$ cat src/rtl/mat_result_serializer.sv
// Matrix result FIFO for the 2x2 multiplier; streams w,x,y,z per matrix with valid/ready.
// Optional macro DROP_CNT_EN adds a saturating 8-bit drop_cnt output.
module mat_result_serializer #(
    parameter int DEPTH  = 4,
    parameter int DATA_W = 32
) (
    input  logic              clk,
    input  logic              reset,
    input  logic              done,
    input  logic [DATA_W-1:0] w,
    input  logic [DATA_W-1:0] x,
    input  logic [DATA_W-1:0] y,
    input  logic [DATA_W-1:0] z,
    output logic [DATA_W-1:0] out_data,
    output logic              out_valid,
    input  logic              out_ready,
    output logic [1:0]        out_idx,
    output logic              out_last,
    output logic              full,
    output logic              empty,
    output logic              overflow
`ifdef DROP_CNT_EN
    ,
    output logic [7:0]        drop_cnt
`endif
);

    localparam int AW = $clog2(DEPTH);

    typedef enum logic [1:0] {
        S_W = 2'd0,
        S_X = 2'd1,
        S_Y = 2'd2,
        S_Z = 2'd3
    } elem_state_t;

    elem_state_t state_q, state_d;

    logic [DATA_W-1:0] mem [DEPTH][4];
    logic [AW-1:0]     wr_ptr, rd_ptr;
    logic [AW:0]       count;
    logic              accept, pop, write, drop;

    always_ff @(posedge clk) begin
        if (reset) begin
            state_q <= S_W;
        end else begin
            state_q <= state_d;
        end
    end

    // A done arriving while full still fits if the head matrix leaves on the same edge.
    always_comb begin
        state_d   = state_q;
        empty     = (count == '0);
        full      = (count == (AW+1)'(DEPTH));
        out_valid = ~empty;
        accept    = out_valid & out_ready;
        pop       = accept & (state_q == S_Z);
        write     = done & (~full | pop);
        drop      = done & full & ~pop;
        out_idx   = state_q;
        out_last  = out_valid & (state_q == S_Z);
        out_data  = empty ? '0 : mem[rd_ptr][state_q];
        if (accept) begin
            case (state_q)
                S_W:     state_d = S_X;
                S_X:     state_d = S_Y;
                S_Y:     state_d = S_Z;
                default: state_d = S_W;
            endcase
        end
    end

    always_ff @(posedge clk) begin
        if (write) begin
            mem[wr_ptr][0] <= w;
            mem[wr_ptr][1] <= x;
            mem[wr_ptr][2] <= y;
            mem[wr_ptr][3] <= z;
        end
    end

    always_ff @(posedge clk) begin
        if (reset) begin
            wr_ptr   <= '0;
            rd_ptr   <= '0;
            count    <= '0;
            overflow <= 1'b0;
        end else begin
            if (write) begin
                wr_ptr <= wr_ptr + AW'(1);
            end
            if (pop) begin
                rd_ptr <= rd_ptr + AW'(1);
            end
            case ({write, pop})
                2'b10:   count <= count + (AW+1)'(1);
                2'b01:   count <= count - (AW+1)'(1);
                default: count <= count;
            endcase
            if (drop) begin
                overflow <= 1'b1;
            end
        end
    end

`ifdef DROP_CNT_EN
    always_ff @(posedge clk) begin
        if (reset) begin
            drop_cnt <= 8'd0;
        end else if (drop && drop_cnt != 8'hFF) begin
            drop_cnt <= drop_cnt + 8'd1;
        end
    end
`endif

endmodule

$ cat config.mk
export PLATFORM = ihp-sg13g2
export DESIGN_NAME = mat_result_serializer
export DESIGN_NICKNAME = d
export VERILOG_FILES = /design/src/rtl/mat_result_serializer.sv
export SDC_FILE = /design/constraint.sdc
export NUM_CORES = 1
export LEC_CHECK = 0
export BUFFER_PORTS_ARGS = -buffer_cell sg13g2_buf_2
export CAP_MARGIN = 20
export CORE_MARGIN = 20
export CORE_UTILIZATION = 55
export CTS_CLUSTER_DIAMETER = 60
export DETAILED_ROUTE_END_ITERATION = 16
export PLACE_DENSITY = 0.77
export SETUP_SLACK_MARGIN = 0.4
export SYNTH_ARGS = -nofsm -noshare
export SYNTH_HDL_FRONTEND = slang
export SYNTH_SLANG_ARGS = --single-unit
$ cat constraint.sdc
create_clock -name clk -period 1.4 [get_ports clk]
set_input_delay 0 -clock clk [delete_from_list [all_inputs] [get_ports clk]]
set_output_delay 0 -clock clk [all_outputs]
set_load 0.03 [all_outputs]
==> results.json, run 1 <==
{
  "fin_worst_skew_ns": 0.01158,
  "routed_wl_mm": 100.2,
  "r2r_cells": 12,
  "core_area_um2": 77480,
  "syn_to_final_growth_pct": 45.56,
  "ant_nets": 0,
  "p_sw_mw": 8.428,
  "yosysUniqueCellTypes": 27,
  "drc_errors": 0,
  "irDropWorstVdd_v": 0.009329,
  "rows": 73,
  "die_w_um": 321.0,
  "clkSlewWorstSetupHoldPaths_ns": 0.03,
  "wl_metal2_mm": 58.96,
  "dr.pass1.iters": 5,
  "dp_hpwl_mm": 58.92,
  "cts_max_path_buffers": 3,
  "io_pins": 171,
  "regToRegEndpoint": "mem[1][14]",
  "period_share_pct": 112.1,
  "crit_top_cell": "buf_8",
  "placed_cell_area_um2": 49290,
  "tritoncts": "done",
  "routabilityCongestion": 0.5060,
  "startpoint_type": "flop",
  "n_antenna_cell": 0,
  "p_seq_share_pct": 56.4,
  "yosys_warnings": 1,
  "viasPerCell": 6.279,
  "fillCellCount": 2143,
  "ys_top_cells_by_area": "dfrbpq_1, mux2_1, mux4_1",
  "ys_seq_elements": 524,
  "clock_latency_ns": 0.33,
  "layout_setup_ws_ns": -0.1693,
  "synth_common_cells": "dfrbpq_1, mux2_1, mux4_1",
  "port_buffers": 170,
  "critical_path_class": "flop to primary output",
  "setup-violations-final": 377,
  "rrSetupSlack_ns": -0.11,
  "antenna_found_initial": 0,
  "regToRegStartpoint": "count[1]",
  "status": "finished, violations left",
  "initial_core_util_pct": 56.07,
  "tapcell.inserted": 0,
  "synth_top_area_cell": "dfrbpq_1",
  "cts_max_level": 4,
  "fin_hold_ws_ns": 0.1593,
  "numCtsBuffers": 87,
  "required_ns": 1.40,
  "grtUsageTotal_pct": 11.41,
  "max_freq_mhz": 637.2,
  "critPathBufInv": 4,
  "grt_setup_unrepaired": "yes",
  "p_per_area_nw_per_um2": 754.7,
  "crit_fanout": 8,
  "hp-start": "done",
  "arrival_ns": 1.57,
  "clock-sinks": 524,
  "grt_overflow": 0,
  "leakage_nw": 1684,
  "crit_path_max_incr_delay_ns": 0.31,
  "path_cells": "nor3_2 -> buf_8 -> nor3_2 -> buf_2 -> buf_8 -> a22oi_1 -> nand2_2 -> buf_8",
  "vias": 16160,
  "hold_viol": 0,
  "min_to": "wr_ptr[0]",
  "synth_top_area_share_pct": 59.09,
  "syn_area_um2": 43440,
  "final.min_clock_period_ns": 1.569,
  "p_sw_share_pct": 17.66,
  "seq_area_frac_synth_pct": 59.09,
  "drv_fanout": 1,
  "metal3_wirelength_mm": 37.25,
  "synthCells": 1444,
  "crit_family": "buffers and inverters",
  "tightest_slew_ns": 0.3784,
  "grt_pass1_wl_mm": 135.3,
  "synth_area_per_cell_um2": 30.08,
  "relSlewSlack_pct": 84.91,
  "cp-end-kind": "primary output",
  "slew_violations": 0,
  "grt_start_max_net_pins": 17,
  "synth_most_common_cell": "dfrbpq_1",
  "cp_slowest_cell": "a22oi_1",
  "cts_root_buffer": "buf_16",
  "drtIter0Drc": 1021,
  "min_path_cells": 4,
  "violations": "fanout limit, setup timing",
  "wl_metal4_mm": 3.954,
  "internal_power_mw": 39.29,
  "post_drt_wl_per_cell_um": 38.94,
  "drv_cap": 0,
  "drive_gt1_share_pct": 23.12,
  "design_area_um2": 63240,
  "die_area_um2": 103100,
  "p_comb_share_pct": 11.4,
  "nets": 2682,
  "grt_pass1_vias": 16810,
  "die_height_um": 321.0,
  "hold_path_class": "input port to flop",
  "p_clk_share_pct": 32.3,
  "total_power_mw": 47.72,
  "synth_flop_cell": "dfrbpq_1"
}
-- layer usage --
metal	global-route usage, %	up-vias	share of wire, %
Metal3	16.00	472	37
Metal1	-	7718	-
Metal2	31.09	7960	59
Metal4	0.1744	7	3.9
Metal5	0	-	0.017
-- worst reg2reg max path, stage by stage, from the launching register on --
cell and delay, ns:
dfrbpq_2 0.18, buf_2 0.08, buf_8 0.08, nor2_2 0.09
nand3_1 0.16, buf_1 0.12, nand4_1 0.05, buf_4 0.13
buf_16 0.10, buf_8 0.07, buf_8 0.07, buf_16 0.08
mux2_1 0.17
-- layout make-up --
type / instances / area [um2] / area share [%]
multi-input cells: 792 / 15880 / 25.11
clock buffers: 101 / 4538 / 7.176
inverters: 8 / 48.99 / 0.07747
repair buffers: 613 / 13210 / 20.89
clock inverters: 11 / 76.20 / 0.1205
flip-flops and latches: 524 / 25680 / 40.61
tie cells: 524 / 3803 / 6.014
-- per-stage QoR --
stage	TNS (ns)	instances	util [%]	setup WS, ns
CTS	-3.456	2524	79.04	-0.1386
floorplan	0	1967	-	0.09583
global placement	0	2214	63.62	0.04430
finish	-14.17	2573	81.61	-0.1693
global route	-46.26	2573	81.61	-0.2346
detailed placement	-0.006427	2214	63.62	-0.003075
-- state kept, by name, summed over array words and instances (netlist names), named ones only --
register  cells
count         3
overflow      1
out_idx       2
mem         512
wr_ptr        2
rd_ptr        2
-- power by group through the flow --
stage                     Clock [mW]  Combinational [mW]  Sequential [mW]
after global routing            15.9                5.76             27.1
after detailed placement           0                4.03             26.8
final                           15.4                5.42             26.9
after floorplan                    0                3.40             26.2
after global placement             0                3.93             26.7
after CTS                       15.2                4.88             26.7
-- kinds of logic (layout without fill, tap and decap cells) --
kind of cell	after synthesis	in the layout	synth area share [%]
AOI/OAI and AO/OA	73	73	1.790
xor gates and xnor gates	6	6	0.2005
buffers and inverters	127	733	4.820
DFF	524	524	59.09
muxes	642	642	32.70
other	1	524	0.01671
and+or+nand+nor	71	71	1.383
-- worst max-delay path by stage --
stage | to | cells past startpoint | startpoint | slack, ns
2_1_floorplan | mem[0][72] | 10 | out_idx[0] | 0.1
3_3_place_gp | out_data[15] | 8 | count[1] | 0.04
3_5_place_dp | mem[1][105] | 6 | out_idx[0] | -0.003
4_1_cts | out_data[17] | 7 | flop | -0.14
5_1_grt | out_data[12] | 6 | flop | -0.23
6_report | out_data[12] | 8 | count[0] | -0.17
-- placed cells by master (no fill, tap or decap), drive strengths merged --
cell type / count
tiehi: 524
o21ai: 2
nor2: 12
nand3: 6
a22oi: 65
dlygate4sd3: 131
dfrbpq: 524
or3: 1
xnor2: 6
buf: 583
nand4: 2
and2: 1
mux2: 514
nand2: 34
mux4: 128
nand3b: 2
a21oi: 6
inv: 19
nor3: 7
nor4: 2
and3: 2
or4: 2
-- repair_timing --
item,in CTS,in global routing
pin swaps,49,51
hold endpoints to repair,520,0
setup buffers,67,49
hold buffers,131,0
gates resized for setup,414,159
endpoints found under the setup margin,549,557
(Power assumes the default switching activity.)
==> inputs of run 2 (changes only) <==
--- a/config.mk
+++ b/config.mk
@@ -10,8 +10,9 @@
 export CORE_MARGIN = 20
 export CORE_UTILIZATION = 55
 export CTS_CLUSTER_DIAMETER = 60
+export CTS_CLUSTER_SIZE = 7
 export DETAILED_ROUTE_END_ITERATION = 16
-export PLACE_DENSITY = 0.77
+export PLACE_DENSITY = 0.87
 export SETUP_SLACK_MARGIN = 0.4
 export SYNTH_ARGS = -nofsm -noshare
 export SYNTH_HDL_FRONTEND = slang
==> run 2 against run 1 <==
Compared with the run above: the run still ends with fanout limit, setup timing unresolved; via count increased by 4.7%; clock power about the same; routed wire length increased by 9.6%; highest routed layer unchanged.
==> results.json, run 2 (synthesis gave the netlist of run 1 again) <==
{
  "fillCellCount": 2073,
  "regMostFlops": "mem",
  "regToRegStartpoint": "out_idx[0]",
  "numCtsBuffers": 95,
  "drtIter0Drc": 1263,
  "top_regs": "mem (512), count (3)",
  "arrival_ns": 1.62,
  "utilization_pct": 81.56,
  "grtUsageTotal_pct": 12.24,
  "leakage_nw": 1702,
  "cts_max_path_buffers": 3,
  "final.min_clock_period_ns": 1.625,
  "final_common_cell": "tiehi",
  "tapcell.inserted": 0,
  "slew_violations": 0,
  "drc_errors": 0,
  "die_w_um": 321.0,
  "dp_worst_setup_slack_ns": -0.005718,
  "grt_start_max_net_pins": 17,
  "clock_latency_ns": 0.33,
  "cp-end-kind": "primary output",
  "setup_tns_ns": -24.25,
  "required_ns": 1.40,
  "rrSetupSlack_ns": -0.15,
  "status": "finished, violations left",
  "startpoint_type": "flop",
  "grt_setup_unrepaired": "yes",
  "period_share_pct": 116.1,
  "fin_worst_skew_ns": 0.01243,
  "max_freq_mhz": 615.4,
  "antenna_found_initial": 0,
  "drive_gt1_share_pct": 23.09,
  "grt_overflow": 0,
  "cts_root_buffer": "buf_16",
  "violations": "fanout limit, setup timing",
  "nets": 2695,
  "p_per_area_nw_per_um2": 759.7,
  "clock-sinks": 524,
  "routed_wl_mm": 109.8,
  "hold_path_class": "input port to flop",
  "layout_setup_ws_ns": -0.2248,
  "dp_hpwl_mm": 61.18,
  "clkSlewWorstSetupHoldPaths_ns": 0.02,
  "dr.pass1.iters": 5,
  "vias": 16920,
  "die_area_um2": 103100,
  "crit_fanout": 4,
  "drv_cap": 0,
  "port_buffers": 170,
  "initial_core_util_pct": 56.07,
  "layout_common_cells": "tiehi, dfrbpq_1, mux2_1",
  "setup-violations-final": 426,
  "ant_nets": 0,
  "grt_pass1_wl_mm": 143.5,
  "hp-start": "done",
  "viasPerCell": 6.566,
  "tritoncts": "done",
  "fin_hold_ws_ns": 0.1102,
  "rows": 73,
  "placed_cell_area_um2": 49090,
  "design_area_um2": 63190,
  "critical_path_class": "flop to primary output",
  "syn_to_final_growth_pct": 45.47,
  "routabilityCongestion": 0.5139,
  "irDropWorstVdd_v": 0.01103,
  "core_area_um2": 77480,
  "post_drt_wl_per_cell_um": 42.62,
  "die_height_um": 321.0,
  "relSlewSlack_pct": 87.35,
  "largest_register_ffs": 512,
  "grt_pass1_vias": 17060,
  "hold_viol": 0,
  "tightest_slew_ns": 0.3172,
  "io_pins": 171,
  "n_antenna_cell": 0,
  "drv_fanout": 1,
  "cts_max_level": 4
}
==> run 2: cell types whose count changed in the layout (fill, tap and decap cells not counted), sizes merged <==
cell | previous run | this run
inv | 19 | 17
buf | 583 | 589
==> run 2: routing by layer <==
layer / up-vias / track usage, % / wire length, um
Metal5: - / 0 / 5
Metal4: 2 / 0.8220 / 6155
Metal3: 639 / 16.15 / 38580
Metal2: 8520 / 34.02 / 65080
Metal1: 7760 / - / -
==> run 2: critical path: stages (launching register included) <==
cell and delay, ns:
dfrbpq_2 0.20, buf_8 0.09, buf_16 0.08, buf_16 0.06, mux4_1 0.26, a22oi_1 0.28, buf_2 0.17, nand2_2 0.07
buf_8 0.10
==> run 2: worst paths after layout <==
path,end,cells past startpoint
worst max-delay path,out_data[4],8
worst min-delay path,overflow,4
worst max register to register,mem[3][37],11
worst min register to register,mem[0][104],1
==> run 2: final cells by class <==
| class | count | area, um2 | area share, % |
|---|---|---|---|
| Clock inverter | 9 | 61.69 | 0.09762 |
| Sequential cell | 524 | 25680 | 40.64 |
| Clock buffer | 102 | 4469 | 7.072 |
| Timing Repair Buffer | 618 | 13270 | 20.99 |
| Multi-Input combinational cell | 792 | 15860 | 25.10 |
| Tie cell | 524 | 3803 | 6.018 |
| Inverter | 8 | 50.80 | 0.08039 |
==> run 2: what timing repair did <==
| action | 4_1_cts | 5_1_grt |
|---|---|---|
| setup buffers | 62 | 61 |
| resized for setup | 375 | 225 |
| endpoints found under the setup margin | 548 | 557 |
| hold buffers | 131 | 0 |
| pin swaps | 63 | 55 |
| endpoints found under the hold margin | 520 | 0 |
| gates cloned | 0 | 0 |
==> run 2: power breakdown <==
| part | internal, mW | switching, mW |
|---|---|---|
| registers | 25.3 | 1.76 |
| clock network | 10.2 | 5.06 |
| logic | 3.64 | 2.05 |
| total | 39.1 | 8.87 |
==> run 2: per-stage QoR <==
| step | cells | power (mW) |
|---|---|---|
| 2_1_floorplan | 1967 | 29.62 |
| 3_3_place_gp | 2212 | 30.57 |
| 3_5_place_dp | 2212 | 30.91 |
| 4_1_cts | 2516 | 46.65 |
| 5_1_grt | 2577 | 49.04 |
| 6_report | 2577 | 48.01 |
==> inputs of run 3 (changes only) <==
--- a/config.mk
+++ b/config.mk
@@ -7,12 +7,14 @@
 export LEC_CHECK = 0
 export BUFFER_PORTS_ARGS = -buffer_cell sg13g2_buf_2
 export CAP_MARGIN = 20
+export CELL_PAD_IN_SITES_DETAIL_PLACEMENT = 2
+export CELL_PAD_IN_SITES_GLOBAL_PLACEMENT = 2
 export CORE_MARGIN = 20
-export CORE_UTILIZATION = 55
+export CORE_UTILIZATION = 47
 export CTS_CLUSTER_DIAMETER = 60
 export CTS_CLUSTER_SIZE = 7
 export DETAILED_ROUTE_END_ITERATION = 16
-export PLACE_DENSITY = 0.87
+export PLACE_DENSITY = 0.92
 export SETUP_SLACK_MARGIN = 0.4
 export SYNTH_ARGS = -nofsm -noshare
 export SYNTH_HDL_FRONTEND = slang
==> run 3 against run 2 <==
Compared with the run above: the run still ends with fanout limit, setup timing unresolved; critical endpoint is now out_data[13]; register-to-register slack got worse by 0.16 ns; combinational power is 14% higher; worst hold slack improved by 0.13 ns; setup slack worse by 0.099 ns; highest routed layer unchanged; total power is 4.0% higher; largest power group unchanged; first-iteration DRC count up 69%; global-route usage increased by 2.3 points.
==> results.json, run 3 (synthesis gave the netlist of run 1 again) <==
{
  "status": "finished, violations left",
  "violations": "fanout limit, setup timing",
  "cts_max_level": 4,
  "die_w_um": 344.0,
  "design_area_um2": 65580,
  "cp_slowest_cell": "a22oi_1",
  "final.min_clock_period_ns": 1.723,
  "layout_setup_ws_ns": -0.3234,
  "p_clk_share_pct": 31.8,
  "slew_violations": 0,
  "placed_cell_area_um2": 49560,
  "tritoncts": "done",
  "port_buffers": 170,
  "top_regs": "mem (512), count (3)",
  "setup-violations-final": 545,
  "post-place-cells": 2216,
  "r2r_cells": 12,
  "largest_register_ffs": 512,
  "hold_path_class": "input port to flop",
  "drive_gt1_share_pct": 25.43,
  "grt_start_max_net_pins": 17,
  "internal_power_mw": 39.25,
  "regMostFlops": "mem",
  "p_comb_share_pct": 13.0,
  "grtUsageTotal_pct": 14.53,
  "cp-end-kind": "primary output",
  "arrival_ns": 1.72,
  "cp.depth": 7,
  "cts_root_buffer": "buf_16",
  "vias": 19610,
  "p_sw_mw": 10.68,
  "drv_fanout": 1,
  "layout_common_cells": "tiehi, dfrbpq_1, mux2_1",
  "dp_hpwl_mm": 71.39,
  "routabilityCongestion": 0.5045,
  "crit_family": "buffers and inverters",
  "viasPerCell": 7.346,
  "grt_pass1_vias": 18820,
  "hold_viol": 0,
  "period_share_pct": 123.1,
  "final_common_cell": "tiehi",
  "fillCellCount": 3765,
  "grt_setup_unrepaired": "yes",
  "p_seq_share_pct": 55.1,
  "rows": 79,
  "cts_max_path_buffers": 3,
  "p_per_area_nw_per_um2": 761.4,
  "io_pins": 171,
  "critPathBufInv": 4,
  "clkSlewWorstSetupHoldPaths_ns": 0.03,
  "drv_cap": 0,
  "dr.pass1.iters": 5,
  "utilization_pct": 72.28,
  "grt_pass1_wl_mm": 186.2,
  "drtIter0Drc": 2131,
  "setup_tns_ns": -97.22,
  "min_path_cells": 4,
  "required_ns": 1.40,
  "syn_to_final_growth_pct": 50.96,
  "ant_nets": 0,
  "p_sw_share_pct": 21.39,
  "startpoint_type": "flop",
  "antenna_found_initial": 1,
  "die_height_um": 344.0,
  "clock-sinks": 524,
  "drc_errors": 0,
  "routed_wl_mm": 159.8,
  "tightest_slew_ns": 0.3605,
  "initial_core_util_pct": 47.88,
  "post_drt_wl_per_cell_um": 59.85,
  "leakage_nw": 2339,
  "crit_path_max_incr_delay_ns": 0.31,
  "irDropWorstVdd_v": 0.01696,
  "fin_hold_ws_ns": 0.2361,
  "clock_latency_ns": 0.36,
  "fin_worst_skew_ns": 0.02228,
  "path_cells": "buf_16 -> buf_16 -> buf_8 -> mux4_1 -> a22oi_1 -> nand2_2 -> buf_8",
  "numCtsBuffers": 96,
  "critical_path_class": "flop to primary output",
  "max_freq_mhz": 580.3,
  "nets": 2787,
  "final_cells": 2670,
  "grt_overflow": 0,
  "crit_fanout": 8,
  "die_area_um2": 118400,
  "tapcell.inserted": 0,
  "core_area_um2": 90730,
  "relSlewSlack_pct": 85.62,
  "n_antenna_cell": 0
}
-- run 3: cell types whose count changed in the layout (fill, tap and decap cells not counted), moves of 2 or more --
cell / before / now
buf_16: 244 / 275
buf_8: 91 / 121
a21oi_2: 0 / 2
inv_4: 2 / 5
inv_1: 10 / 14
a21oi_1: 6 / 4
buf_4: 32 / 29
buf_1: 53 / 64
nor2_1: 10 / 8
buf_2: 169 / 186
nor2_2: 2 / 4
-- run 3: power groups by stage --
| stage | logic [mW] | registers [mW] | clock network (mW) |
|---|---|---|---|
| 3_5_place_dp | 4.27 | 26.9 | 0 |
| 4_1_cts | 5.31 | 26.9 | 15.2 |
| 3_3_place_gp | 4.04 | 26.7 | 0 |
| 5_1_grt | 6.79 | 27.7 | 16.4 |
| 6_report | 6.50 | 27.5 | 15.9 |
| 2_1_floorplan | 3.40 | 26.2 | 0 |
-- run 3: final cells by class --
type | instances | area, um2 | share of cell area (%)
clock buffers | 97 | 4400 | 6.709
flip-flops and latches | 524 | 25680 | 39.16
multi-input cells | 792 | 15890 | 24.23
tie cells | 524 | 3803 | 5.799
repair buffers | 709 | 15640 | 23.85
inverters | 8 | 56.25 | 0.08577
clock inverters | 16 | 110.7 | 0.1688
-- run 3: final timing paths --
kind / start / to / slack [ns]
setup reg to reg: out_idx[0] / mem[2][35] / -0.31
hold / removal: done / wr_ptr[0] / 0.24
setup / recovery: flop / out_data[13] / -0.32
hold reg to reg: mem[0][39] / mem[0][39] / 0.32
-- run 3: stage by stage --
| step | total power [mW] | worst slack [ns] |
|---|---|---|
| after floorplan | 29.62 | 0.09583 |
| after global placement | 30.69 | -0.2184 |
| after detailed placement | 31.22 | -0.2022 |
| after CTS | 47.42 | -0.1785 |
| after global routing | 50.85 | -0.3984 |
| final | 49.93 | -0.3234 |
-- run 3: metal layers --
| metal | up-vias | track usage (%) | wire length (um) |
|---|---|---|---|
| Metal5 | - | 0 | 69 |
| Metal4 | 9 | 0.9668 | 11510 |
| Metal3 | 1076 | 17.68 | 54190 |
| Metal2 | 10570 | 42.11 | 94040 |
| Metal1 | 7960 | - | - |
-- run 3: worst register-to-register path, delay by kind of cell (launching register included) --
kind	cells	stage delay, ns
multiplexers	1	0.13
buffers and inverters	8	0.75
flip-flops	1	0.20
AND/OR/NAND/NOR	3	0.50
-- run 3: timing repair --
action                     4_1_cts  5_1_grt
hold buffers                   131        0
setup endpoints to repair      555      560
gates resized for setup        434      230
setup buffers                  113       97
hold endpoints to repair       517        0
pin swaps                       60       50
